$ cat src/rtl/mult_div_unit_if.sv
// Operand/result bundle between RegisterFile read ports and the HI/LO multiply/divide unit.
// The master drives operands and requests; the slave returns status and HI/LO.
interface mult_div_unit_if #(
    parameter int WIDTH = 32
);
    logic [WIDTH-1:0] BusA;
    logic [WIDTH-1:0] BusB;
    logic [2:0]       Op;
    logic             Start;
    logic             Busy;
    logic             Done;
    logic [WIDTH-1:0] Hi;
    logic [WIDTH-1:0] Lo;

    modport master (
        output BusA, BusB, Op, Start,
        input  Busy, Done, Hi, Lo
    );

    modport slave (
        input  BusA, BusB, Op, Start,
        output Busy, Done, Hi, Lo
    );
endinterface

$ cat src/rtl/mult_div_unit.sv
// Iterative MIPS HI/LO unit: shift-add multiply and restoring divide, one bit per cycle,
// with sign correction applied in a final FIX cycle before HI/LO are written.
module mult_div_unit #(
    parameter int WIDTH = 32
) (
    input  logic                  Clk,
    input  logic                  ResetL,
    mult_div_unit_if.slave        bus
);

    localparam int CNT_W = (WIDTH > 1) ? $clog2(WIDTH) : 1;

    localparam logic [2:0] OP_MULT  = 3'b000;
    localparam logic [2:0] OP_MULTU = 3'b001;
    localparam logic [2:0] OP_DIV   = 3'b010;
    localparam logic [2:0] OP_DIVU  = 3'b011;
    localparam logic [2:0] OP_MTHI  = 3'b100;
    localparam logic [2:0] OP_MTLO  = 3'b101;

    typedef enum logic [1:0] {
        S_IDLE = 2'd0,
        S_RUN  = 2'd1,
        S_FIX  = 2'd2
    } state_t;

    state_t             state_q, state_d;
    logic [CNT_W-1:0]   cnt_q, cnt_d;
    logic [WIDTH-1:0]   acc_q, acc_d;         // product upper half / partial remainder
    logic [WIDTH-1:0]   mq_q, mq_d;           // multiplier / dividend shifting into quotient
    logic [WIDTH-1:0]   opnd_q, opnd_d;       // multiplicand / divisor magnitude
    logic [WIDTH-1:0]   dvd_raw_q, dvd_raw_d;
    logic               is_div_q, is_div_d;
    logic               neg_lo_q, neg_lo_d;
    logic               neg_hi_q, neg_hi_d;
    logic               div0_q, div0_d;
    logic [WIDTH-1:0]   hi_q, hi_d;
    logic [WIDTH-1:0]   lo_q, lo_d;
    logic               done_q, done_d;
    logic               busy;

    logic               accept;
    logic               a_neg, b_neg;
    logic [WIDTH-1:0]   a_mag, b_mag;
    logic [WIDTH:0]     mul_sum;
    logic [WIDTH:0]     rem_sh;
    logic [2*WIDTH-1:0] prod;

    function automatic logic [WIDTH-1:0] cond_neg(input logic [WIDTH-1:0] v, input logic neg);
        return neg ? (~v + 1'b1) : v;
    endfunction

    function automatic logic [2*WIDTH-1:0] cond_neg2(input logic [2*WIDTH-1:0] v, input logic neg);
        return neg ? (~v + 1'b1) : v;
    endfunction

    // State register and all datapath flops
    always_ff @(posedge Clk or negedge ResetL) begin
        if (!ResetL) begin
            state_q   <= S_IDLE;
            cnt_q     <= '0;
            acc_q     <= '0;
            mq_q      <= '0;
            opnd_q    <= '0;
            dvd_raw_q <= '0;
            is_div_q  <= 1'b0;
            neg_lo_q  <= 1'b0;
            neg_hi_q  <= 1'b0;
            div0_q    <= 1'b0;
            hi_q      <= '0;
            lo_q      <= '0;
            done_q    <= 1'b0;
        end else begin
            state_q   <= state_d;
            cnt_q     <= cnt_d;
            acc_q     <= acc_d;
            mq_q      <= mq_d;
            opnd_q    <= opnd_d;
            dvd_raw_q <= dvd_raw_d;
            is_div_q  <= is_div_d;
            neg_lo_q  <= neg_lo_d;
            neg_hi_q  <= neg_hi_d;
            div0_q    <= div0_d;
            hi_q      <= hi_d;
            lo_q      <= lo_d;
            done_q    <= done_d;
        end
    end

    assign accept = (state_q == S_IDLE) && bus.Start && !bus.Op[2];

    // Next-state logic
    always_comb begin
        state_d = state_q;
        case (state_q)
            S_IDLE:  if (accept) state_d = S_RUN;
            S_RUN:   if (cnt_q == CNT_W'(WIDTH - 1)) state_d = S_FIX;
            S_FIX:   state_d = S_IDLE;
            default: state_d = S_IDLE;
        endcase
    end

    // Output logic
    always_comb begin
        busy = (state_q != S_IDLE);
    end

    // Datapath: operand capture, one iteration per RUN cycle, result fix-up
    always_comb begin
        cnt_d     = cnt_q;
        acc_d     = acc_q;
        mq_d      = mq_q;
        opnd_d    = opnd_q;
        dvd_raw_d = dvd_raw_q;
        is_div_d  = is_div_q;
        neg_lo_d  = neg_lo_q;
        neg_hi_d  = neg_hi_q;
        div0_d    = div0_q;
        hi_d      = hi_q;
        lo_d      = lo_q;
        done_d    = 1'b0;

        a_neg   = !bus.Op[0] && bus.BusA[WIDTH-1];
        b_neg   = !bus.Op[0] && bus.BusB[WIDTH-1];
        a_mag   = cond_neg(bus.BusA, a_neg);
        b_mag   = cond_neg(bus.BusB, b_neg);
        mul_sum = {1'b0, acc_q} + (mq_q[0] ? {1'b0, opnd_q} : '0);
        rem_sh  = {acc_q, mq_q[WIDTH-1]};
        prod    = cond_neg2({acc_q, mq_q}, neg_lo_q);

        case (state_q)
            S_IDLE: begin
                if (bus.Start) begin
                    case (bus.Op)
                        OP_MULT, OP_MULTU, OP_DIV, OP_DIVU: begin
                            cnt_d     = '0;
                            acc_d     = '0;
                            mq_d      = a_mag;
                            opnd_d    = b_mag;
                            dvd_raw_d = bus.BusA;
                            is_div_d  = bus.Op[1];
                            neg_lo_d  = a_neg ^ b_neg;
                            neg_hi_d  = a_neg;
                            div0_d    = (bus.BusB == '0);
                        end
                        OP_MTHI: hi_d = bus.BusA;
                        OP_MTLO: lo_d = bus.BusA;
                        default: ;
                    endcase
                end
            end
            S_RUN: begin
                cnt_d = cnt_q + 1'b1;
                if (is_div_q) begin
                    // Restoring step: keep the subtraction only when it does not underflow
                    if (rem_sh >= {1'b0, opnd_q}) begin
                        acc_d = WIDTH'(rem_sh - {1'b0, opnd_q});
                        mq_d  = {mq_q[WIDTH-2:0], 1'b1};
                    end else begin
                        acc_d = rem_sh[WIDTH-1:0];
                        mq_d  = {mq_q[WIDTH-2:0], 1'b0};
                    end
                end else begin
                    acc_d = mul_sum[WIDTH:1];
                    mq_d  = {mul_sum[0], mq_q[WIDTH-1:1]};
                end
            end
            S_FIX: begin
                done_d = 1'b1;
                if (is_div_q) begin
                    if (div0_q) begin
                        lo_d = '1;
                        hi_d = dvd_raw_q;
                    end else begin
                        lo_d = cond_neg(mq_q, neg_lo_q);
                        hi_d = cond_neg(acc_q, neg_hi_q);
                    end
                end else begin
                    hi_d = prod[2*WIDTH-1:WIDTH];
                    lo_d = prod[WIDTH-1:0];
                end
            end
            default: ;
        endcase
    end

    assign bus.Busy = busy;
    assign bus.Done = done_q;
    assign bus.Hi   = hi_q;
    assign bus.Lo   = lo_q;

endmodule

$ cat src/flat_wrapper.sv
// flat-port wrapper written by rule: the top's interface ports become plain ports
module mult_div_unit_flat 
#(
    parameter int WIDTH = 32
)
  (Clk, ResetL, bus_BusA, bus_BusB, bus_Op, bus_Start, bus_Busy, bus_Done, bus_Hi, bus_Lo);
  mult_div_unit_if #(.WIDTH(WIDTH)) bus_i ();
  input  logic Clk;
  input  logic ResetL;
  input wire logic [$bits(bus_i.BusA)-1:0] bus_BusA;
  input wire logic [$bits(bus_i.BusB)-1:0] bus_BusB;
  input wire logic [$bits(bus_i.Op)-1:0] bus_Op;
  input wire logic [$bits(bus_i.Start)-1:0] bus_Start;
  output wire logic [$bits(bus_i.Busy)-1:0] bus_Busy;
  output wire logic [$bits(bus_i.Done)-1:0] bus_Done;
  output wire logic [$bits(bus_i.Hi)-1:0] bus_Hi;
  output wire logic [$bits(bus_i.Lo)-1:0] bus_Lo;
  assign bus_i.BusA = bus_BusA;
  assign bus_i.BusB = bus_BusB;
  assign bus_i.Op = bus_Op;
  assign bus_i.Start = bus_Start;
  assign bus_Busy = bus_i.Busy;
  assign bus_Done = bus_i.Done;
  assign bus_Hi = bus_i.Hi;
  assign bus_Lo = bus_i.Lo;
  mult_div_unit #(.WIDTH(WIDTH)) u_core (.Clk(Clk), .ResetL(ResetL), .bus(bus_i));
endmodule
$ cat config.mk
export PLATFORM = ihp-sg13g2
export DESIGN_NAME = mult_div_unit_flat
export DESIGN_NICKNAME = d
export VERILOG_FILES = /design/src/rtl/mult_div_unit_if.sv /design/src/rtl/mult_div_unit.sv /design/src/flat_wrapper.sv
export SDC_FILE = /design/constraint.sdc
export NUM_CORES = 1
export LEC_CHECK = 0
export BUFFER_PORTS_ARGS = -buffer_cell sg13g2_buf_2
export CORE_UTILIZATION = 39
export CTS_CLUSTER_SIZE = 8
export DETAILED_ROUTE_END_ITERATION = 8
export PLACE_DENSITY_LB_ADDON = 0.08
export RECOVER_POWER = 100
export SYNTH_ARGS = -nofsm -noshare
export SYNTH_HDL_FRONTEND = slang
export SYNTH_SLANG_ARGS = --single-unit
$ cat constraint.sdc
create_clock -name Clk -period 8.6 [get_ports Clk]
set_input_delay 1.29 -clock Clk [delete_from_list [all_inputs] [get_ports Clk]]
set_output_delay 1.29 -clock Clk [all_outputs]
set_load 0.05 [all_outputs]
==> impl_metrics.py, run 1 <==
metrics = {
    "finish": {
        "drive_gt1_frac": 0.0404,
        "nNetsFinal": 2641,
        "syn_to_final_growth_pct": 5.02,
        "final_util": 0.414,
        "fillers": 5302,
        "fin_cells": 2572,
        "diodes": 0,
    },
    "setup_path": {
        "critPathMaxFanout": 8,
        "endpoint_kind": "register",
        "worst_path_most_repeated_cell": "nor3_1",
        "cp_slowest_cell": "nor4_1",
        "cp_top_family": "simple AND/OR/NAND/NOR gates",
        "critPathMaxStageDelay_ns": 0.32,
        "critPathRequiredTime_ns": 8.74,
        "arrival_ns": 4.49,
        "crit_path_start_kind": "primary input",
        "critical_path_class": "in -> reg",
        "cp_cell_sequence": "buf_1 > nor4_1 > nand3_1 > or4_1 > or3_1 > or4_1 > nor4_1 > nor2b_1 > nand3b_1 > nor3_1 > nand2b_1 > nor3_1 > nand2b_1 > nor3_1 > nor2b_1 > nor3_1 > nor3_1 > a21o_1",
        "critPathBufInv": 1,
    },
    "timing": {
        "tightest_slew_ns": 0.625,
        "drv_fanout": 0,
        "fin_crit_sh": 0.507,
        "hold_slack_ns": 0.302,
        "maxSlewHeadroom": 0.751,
        "post-route-worst-setup-slack_ns": 4.24,
        "rsz0062_at_grt": "no",
        "fin_skew_ns": 0.0106,
        "fin_tns_setup_ns": 0,
        "drv_slew": 0,
        "period_needed_ns": 4.36,
        "max_freq_mhz": 230,
        "setup_violations": 0,
        "hold_viol": 0,
    },
    "clocking": {
        "cts_hold_buffers": 0,
        "htree_levels": 2,
        "clk_pin_slew_ns": 0.03,
        "cts_tree": "built",
        "root_buffer": "buf_16",
        "cts_sinks": 204,
        "cts_resized": 0,
        "numCtsBuffers": 31,
        "clk_latency_ns": 0.26,
        "clock_path_buffers": 3,
        "cts_setup_buffers": 0,
    },
    "run": {
        "max_cap_viol_count": 0,
    },
    "route": {
        "drc": 0,
        "wl_per_cell_microns": 29.3,
        "vias_per_cell": 6.38,
        "dr_wl_metal3_microns": 36000,
        "firstDrtPassIters": 4,
        "drt_iter0_markers": 889,
        "wl_metal2_microns": 37300,
        "ant_nets": 0,
        "finalWirelength_microns": 75300,
        "dr_wl_metal4_microns": 2020,
        "top_layer": "Metal5",
        "vias": 16404,
    },
    "yosys": {
        "postSynthCellCount": 2477,
        "syn_area_per_cell_sq_um": 12.9,
        "syn_area_sq_um": 31900,
        "yosysWarningCount": 1,
        "syn_nets": 2547,
        "yosys.cell_types.count": 35,
        "ys_ff_latch": 204,
        "ys_seq_area_frac": 0.313,
    },
    "die": {
        "nWellTaps": 0,
        "initial_core_util": 0.394,
        "rows": 75,
        "io_pins": 136,
        "core_area_sq_um": 81000,
        "die-area_sq_um": 103000,
        "die_x_microns": 321,
        "die_h_microns": 321,
    },
    "placed_design": {
        "dp_cells": 2538,
        "place.gp.congestion": 0.486,
        "dp_slack_ns": 4.32,
        "io_buffers": 135,
        "dpl.hpwl_microns": 61400,
    },
    "run_status": {
        "status": "completed",
    },
    "power": {
        "p_leak_nw": 3080,
        "peakVddDrop_mv": 7.82,
        "power_density_nw_per_um2": 183,
    },
    "global_route": {
        "grt_pass1_wl_microns": 114000,
        "antenna_found_initial": 0,
        "first_global_vias": 16410,
        "grt_usage": 0.0941,
        "grt_start_max_net_pins": 9,
        "grt_overflow_total": 0,
    },
    "min_path": {
        "holdCritPathClass": "reg -> reg",
    },
}
[cell families (layout without fill, tap and decap cells)]
family	after synthesis	in the layout	share of synthesized area
compound gates	626	626	0.192
simple gates	935	935	0.251
xor+xnor	259	259	0.118
buf+inv	404	499	0.0977
mux	49	49	0.0279
flops	204	204	0.313
[report_power, final]
part           internal [W]  switching, W  total [W]
logic               0.00121       0.00184    0.00305
registers           0.00189      0.000322    0.00221
clock network      0.000559      0.000301   0.000862
total               0.00366       0.00246    0.00612
[sequential cells by signal, summed over array words and instances (netlist names), 2 cells and up]
name,count
u_core.acc_q,32
u_core.bus.Hi,32
u_core.bus.Lo,32
u_core.cnt_q,5
u_core.dvd_raw_q,32
u_core.mq_q,32
u_core.opnd_q,32
u_core.state_q,2
[routing by layer]
layer   vias to the layer above  track usage
Metal5                        -            0
Metal2                     7553        0.216
Metal4                        2      0.00136
Metal1                     8571            -
Metal3                      278        0.163
[path summary, 6_finish.rpt]
path | startpoint | end | slack, ns | cells past startpoint
worst max-delay path | bus_BusA[0] | u_core.mq_q[31]$_DFFE_PN0P_ | 4.24 | 18
worst min-delay path | u_core.cnt_q[4]$_DFFE_PN0P_ | u_core.state_q[1]$_DFFE_PN0P_ | 0.30 | 2
worst max register to register | u_core.mq_q[0]$_DFFE_PN0P_ | u_core.bus.Hi[18]$_DFFE_PN0P_ | 4.72 | 19
worst min register to register | u_core.cnt_q[4]$_DFFE_PN0P_ | u_core.state_q[1]$_DFFE_PN0P_ | 0.30 | 2
max in group asynchronous | ResetL | u_core.dvd_raw_q[31]$_DFFE_PN0P_ | 5.93 | 6
min in group asynchronous | ResetL | u_core.bus.Lo[4]$_DFFE_PN0P_ | 1.40 | 1
[per-stage QoR]
stage	instance area, sq um	total power [W]
after global placement	32300	0.00526
after global routing	33500	0.00658
after floorplan	31900	0.00459
after CTS	33800	0.00617
after detailed placement	32300	0.00529
final	33500	0.00612
[area by class of cell]
| class | instances | area, sq um | area share |
|---|---|---|---|
| Sequential cell | 204 | 9990 | 0.298 |
| Multi-Input combinational cell | 1869 | 18600 | 0.556 |
| Clock inverter | 1 | 10.9 | 0.000325 |
| Timing Repair Buffer | 395 | 2980 | 0.0890 |
| Clock buffer | 33 | 1500 | 0.0447 |
| Inverter | 70 | 381 | 0.0114 |
[worst register-to-register path, delay by kind of cell (launching register included)]
kind	cells	stage delay, ns
buffers and inverters	3	0.40
AO/OA/AOI/OAI	3	0.27
flip-flops	1	0.25
AND/OR/NAND/NOR	13	2.86
[layout by cell type (no fill, tap or decap), types with 70 or more instances in the layout]
cell      count
nand2b_1    111
o21ai_1     383
nor2_1      184
buf_1       332
dfrbpq_1    204
inv_1        70
xnor2_1     164
a21oi_1     113
xor2_1       95
nand2_1     341
[synthesized netlist by cell type (all sizes together)]
master	instances	area, sq um
o21ai	383	3470
nand2	341	2470
buf	334	2730
dfrbpq	204	9990
nor2	184	1340
xnor2	164	2380
nand2b	115	1070
a21oi	114	1050
xor2	95	1380
inv	70	381
a22oi	66	716
nor3	58	599
mux2	49	889
nand3	47	426
a221oi	42	610
nor2b	35	318
or2	33	299
or3	25	318
and2	24	218
nand4	24	261
a21o	21	267
nor4	18	272
or4	11	161
nand3b	10	127
and3	6	76.2
and4	4	58.1
Power figures use the tool's default switching activity.
==> run 2, diff against run 1 <==
==> constraint.sdc (replaced) <==
create_clock -name Clk -period 4.51 [get_ports Clk]
set_input_delay 0.6765 -clock Clk [delete_from_list [all_inputs] [get_ports Clk]]
set_output_delay 0.6765 -clock Clk [all_outputs]
set_load 0.05 [all_outputs]
==> impl_metrics.py, run 2 (synthesis results as in run 1) <==
metrics = {
    "power": {
        "power_density_nw_per_um2": 348,
        "peakVddDrop_mv": 15.0,
        "p_leak_nw": 3090,
    },
    "route": {
        "drc": 0,
        "firstDrtPassIters": 5,
        "drt_iter0_markers": 933,
        "vias": 16578,
        "dr_wl_metal4_microns": 2080,
        "wl_metal2_microns": 37800,
        "dr_wl_metal3_microns": 35700,
        "vias_per_cell": 6.44,
        "finalWirelength_microns": 75500,
        "ant_nets": 0,
        "wl_per_cell_microns": 29.3,
    },
    "global_route": {
        "grt_pass1_wl_microns": 116000,
        "first_global_vias": 16700,
        "antenna_found_initial": 0,
        "grt_start_max_net_pins": 9,
        "grt_usage": 0.0946,
        "grt_overflow_total": 0,
    },
    "timing": {
        "drv_slew": 0,
        "setup_violations": 0,
        "hold_viol": 0,
        "drv_fanout": 0,
        "rsz0062_at_grt": "no",
        "period_needed_ns": 3.77,
        "fin_crit_sh": 0.836,
        "fin_tns_setup_ns": 0,
        "tightest_slew_ns": 0.688,
        "fin_skew_ns": 0.0134,
        "maxSlewHeadroom": 0.726,
        "max_freq_mhz": 265,
    },
    "run": {
        "max_cap_viol_count": 0,
    },
    "setup_path": {
        "critPathMaxFanout": 8,
        "endpoint_kind": "register",
        "critPathRequiredTime_ns": 4.63,
        "critical_path_class": "reg -> reg",
        "arrival_ns": 3.89,
        "crit_path_start_kind": "register",
    },
    "placed_design": {
        "io_buffers": 135,
        "dpl.hpwl_microns": 61100,
        "place.gp.congestion": 0.479,
        "postPlaceCellArea_sq_um": 32300,
        "dp_cells": 2540,
    },
    "clocking": {
        "htree_levels": 2,
        "cts_hold_buffers": 0,
        "cts_resized": 0,
        "clk_pin_slew_ns": 0.02,
        "clock_path_buffers": 3,
        "clk_latency_ns": 0.27,
        "root_buffer": "buf_16",
        "cts_tree": "built",
        "cts_setup_buffers": 0,
        "cts_sinks": 204,
        "numCtsBuffers": 31,
    },
    "die": {
        "rows": 75,
        "die-area_sq_um": 103000,
        "io_pins": 136,
        "core_area_sq_um": 81000,
        "die_h_microns": 321,
        "nWellTaps": 0,
        "die_x_microns": 321,
        "initial_core_util": 0.394,
    },
    "finish": {
        "fillers": 5276,
        "syn_to_final_growth_pct": 5.12,
        "nNetsFinal": 2643,
        "final_util": 0.414,
        "fin_cells": 2574,
        "seq_area_sq_um": 9990,
        "diodes": 0,
        "drive_gt1_frac": 0.0420,
        "fin_area_sq_um": 33500,
        "final_cell_mix": "o21ai_1, nand2_1, buf_1, dfrbpq_1, nor2_1",
        "mostFrequentLayoutCell": "o21ai_1",
        "multiInputGateArea_sq_um": 18600,
    },
    "min_path": {
        "holdCritPathClass": "reg -> reg",
    },
    "run_status": {
        "status": "completed",
    },
}
[run 2: cell type report]
type / instances / share of cell area
Multi-Input combinational cell: 1869 / 0.556
Sequential cell: 204 / 0.298
Timing Repair Buffer: 397 / 0.0895
Clock buffer: 33 / 0.0447
Inverter: 70 / 0.0114
Clock inverter: 1 / 0.000325
[run 2: final timing paths]
kind                       slack, ns  depth (start not counted)                         start                            end
setup / recovery                0.74                         18    u_core.mq_q[2]$_DFFE_PN0P_  u_core.bus.Hi[17]$_DFFE_PN0P_
hold / removal                  0.28                          2  u_core.opnd_q[8]$_DFFE_PN0P_   u_core.opnd_q[8]$_DFFE_PN0P_
setup reg to reg                0.74                         18    u_core.mq_q[2]$_DFFE_PN0P_  u_core.bus.Hi[17]$_DFFE_PN0P_
hold reg to reg                 0.28                          2  u_core.opnd_q[8]$_DFFE_PN0P_   u_core.opnd_q[8]$_DFFE_PN0P_
max in group asynchronous       2.63                          5                        ResetL   u_core.acc_q[22]$_DFFE_PN0P_
min in group asynchronous       0.77                          1                        ResetL  u_core.bus.Lo[30]$_DFFE_PN0P_
[run 2: power by group]
group	switching (W)	total, W	internal (W)
clock	0.000587	0.00166	0.00107
sequential	0.000595	0.00419	0.00360
combinational	0.00350	0.00581	0.00231
[run 2: routing by layer]
layer | track usage | vias up | part of all wire
Metal3 | 0.161 | 358 | 0.47
Metal2 | 0.222 | 7635 | 0.50
Metal4 | 0.000537 | 4 | 0.027
Metal1 | - | 8581 | -
Metal5 | 0 | - | 0.00012
[run 2: per-stage QoR]
stage	power, W	setup WS, ns	hold WS [ns]
after floorplan	0.00874	1.35	0.263
after global placement	0.0100	0.893	0.272
after detailed placement	0.0101	0.856	0.278
after CTS	0.0118	0.973	0.285
after global routing	0.0125	0.420	0.299
final	0.0117	0.742	0.278
[run 2: critical path, stage by stage, from the launching register on]
cell	delay [ns]
dfrbpq_1	0.22
or4_1	0.29
nor4_2	0.23
nand4_1	0.22
nor4_1	0.39
nand3b_1	0.31
or3_1	0.22
nor3_1	0.15
nand2b_2	0.09
or3_1	0.16
or3_1	0.15
or2_1	0.17
or2_1	0.22
buf_1	0.19
buf_1	0.17
nor3_1	0.12
nor2_1	0.06
xnor2_1	0.10
a221oi_1	0.13
==> run 3, diff against run 2 <==
==> constraint.sdc (replaced) <==
create_clock -name Clk -period 3.8 [get_ports Clk]
set_input_delay 0.57 -clock Clk [delete_from_list [all_inputs] [get_ports Clk]]
set_output_delay 0.57 -clock Clk [all_outputs]
set_load 0.05 [all_outputs]
==> impl_metrics.py, run 3 (synthesis results as in run 1) <==
metrics = {
    "setup_path": {
        "arrival_ns": 3.59,
        "critPathMaxStageDelay_ns": 0.30,
        "endpoint_kind": "register",
        "worst_path_most_repeated_cell": "nor3_1",
        "r2r-start": "u_core.mq_q[1]$_DFFE_PN0P_",
        "critPathRequiredTime_ns": 3.94,
        "timing.reg2reg.setup_slack_ns": 0.37,
        "crit_path_start_kind": "primary input",
        "cp_slowest_cell": "nor4_1",
        "cp_cell_sequence": "buf_1 > nor4_1 > nand3_1 > or4_1 > or3_1 > or4_1 > nor4_1 > nor2b_1 > nand3b_1 > nor3_2 > nand2b_1 > nor3_1 > nand2b_1 > nor3_1 > nor2b_1 > nor3_1 > nor3_1 > a21o_1",
        "reg2reg_depth": 18,
        "worst_r2r_endpoint": "u_core.bus.Hi[31]$_DFFE_PN0P_",
        "critPathMaxFanout": 8,
        "critical_path_class": "in -> reg",
    },
    "global_route": {
        "grt_overflow_total": 0,
        "grt_pass1_wl_microns": 115000,
        "antenna_found_initial": 0,
        "grt_usage": 0.0942,
        "grt_start_max_net_pins": 9,
        "first_global_vias": 16660,
    },
    "die": {
        "die-area_sq_um": 103000,
        "rows": 75,
        "initial_core_util": 0.394,
        "die_h_microns": 321,
        "nWellTaps": 0,
        "io_pins": 136,
        "core_area_sq_um": 81000,
        "die_x_microns": 321,
    },
    "route": {
        "firstDrtPassIters": 5,
        "wl_per_cell_microns": 29.0,
        "finalWirelength_microns": 75200,
        "ant_nets": 0,
        "drt_iter0_markers": 983,
        "drc": 0,
        "vias": 16584,
        "vias_per_cell": 6.40,
    },
    "clocking": {
        "cts_setup_buffers": 0,
        "clock_path_buffers": 3,
        "cts_tree": "built",
        "cts_hold_buffers": 0,
        "root_buffer": "buf_16",
        "cts_resized": 0,
        "clk_pin_slew_ns": 0.03,
        "numCtsBuffers": 31,
        "htree_levels": 2,
        "clk_latency_ns": 0.27,
        "cts_sinks": 204,
    },
    "timing": {
        "max_freq_mhz": 290,
        "period_needed_ns": 3.45,
        "tightest_slew_ns": 0.643,
        "drv_slew": 0,
        "fin_skew_ns": 0.0116,
        "hold_slack_ns": 0.282,
        "setup_violations": 0,
        "rsz0062_at_grt": "no",
        "fin_crit_sh": 0.907,
        "drv_fanout": 0,
        "maxSlewHeadroom": 0.743,
        "fin_tns_setup_ns": 0,
        "hold_viol": 0,
    },
    "run": {
        "max_cap_viol_count": 0,
    },
    "min_path": {
        "holdCritPathClass": "reg -> reg",
        "min_to": "u_core.opnd_q[13]$_DFFE_PN0P_",
        "hold_path_depth": 2,
        "hp-start": "u_core.opnd_q[13]$_DFFE_PN0P_",
    },
    "placed_design": {
        "postPlaceCellArea_sq_um": 32400,
        "io_buffers": 135,
        "dpl.hpwl_microns": 61500,
        "place.gp.congestion": 0.477,
    },
    "power": {
        "peakVddDrop_mv": 19.3,
        "clockPowerShare": 0.141,
        "p_sw_frac": 0.402,
        "p_int_w": 0.00830,
        "power_density_nw_per_um2": 411,
        "combinationalPowerShare": 0.500,
        "p_leak_nw": 3080,
        "pwr-share-seq": 0.359,
        "switching_power_w": 0.00557,
    },
    "finish": {
        "syn_to_final_growth_pct": 5.72,
        "final_cell_mix": "o21ai_1, buf_1, nand2_1, dfrbpq_1, nor2_1",
        "diodes": 0,
        "drive_gt1_frac": 0.0444,
        "fin_area_sq_um": 33700,
        "mostFrequentLayoutCell": "o21ai_1",
        "nNetsFinal": 2660,
        "final_util": 0.416,
    },
    "run_status": {
        "status": "completed",
    },
}
==> run 3: critical path: cells and delay by family <==
kind,cells,cell delay (ns)
AOI/OAI and AO/OA,1,0.09
buffers and inverters,1,0.14
and+or+nand+nor,16,2.79
==> run 3: metal layers <==
metal | track usage | vias up | wire length [microns]
Metal3 | 0.160 | 316 | 35100
Metal2 | 0.221 | 7655 | 38100
Metal4 | 0.00120 | 0 | 2100
Metal1 | - | 8613 | -
Metal5 | 0 | - | 0
==> run 3: cell type report <==
cell class,instances,area [sq um]
clock inverters,1,10.9
inverters,70,381
multi-input cells,1869,18700
clock buffers,33,1500
repair buffers,414,3120
flip-flops and latches,204,9990
fillers,5237,47300
==> run 3: through the flow <==
step | instances | total power [W] | worst slack (ns)
after detailed placement | 2557 | 0.0120 | 0.376
after global placement | 2557 | 0.0119 | 0.342
final | 2591 | 0.0139 | 0.353
after floorplan | 2477 | 0.0104 | 0.745
after global routing | 2591 | 0.0149 | 0.110
after CTS | 2591 | 0.0140 | 0.412
==> run 3: worst max-delay path by stage <==
stage                               startpoint                       endpoint  depth (start not counted)
floorplan                          bus_BusA[0]    u_core.mq_q[31]$_DFFE_PN0P_                         23
finish                             bus_BusA[0]    u_core.mq_q[31]$_DFFE_PN0P_                         18
global route                       bus_BusA[0]    u_core.mq_q[31]$_DFFE_PN0P_                         18
CTS                 u_core.mq_q[0]$_DFFE_PN0P_  u_core.bus.Hi[31]$_DFFE_PN0P_                         18
detailed placement                 bus_BusA[0]    u_core.mq_q[31]$_DFFE_PN0P_                         18
global placement                   bus_BusA[0]    u_core.mq_q[31]$_DFFE_PN0P_                         18
==> run 3: power groups by stage <==
| stage | clock network, W | registers [W] | logic [W] |
|---|---|---|---|
| after CTS | 0.00198 | 0.00501 | 0.00700 |
| after global routing | 0.00206 | 0.00511 | 0.00769 |
| after floorplan | 0 | 0.00487 | 0.00551 |
| after detailed placement | 0 | 0.00502 | 0.00697 |
| after global placement | 0 | 0.00502 | 0.00691 |
| final | 0.00196 | 0.00498 | 0.00693 |
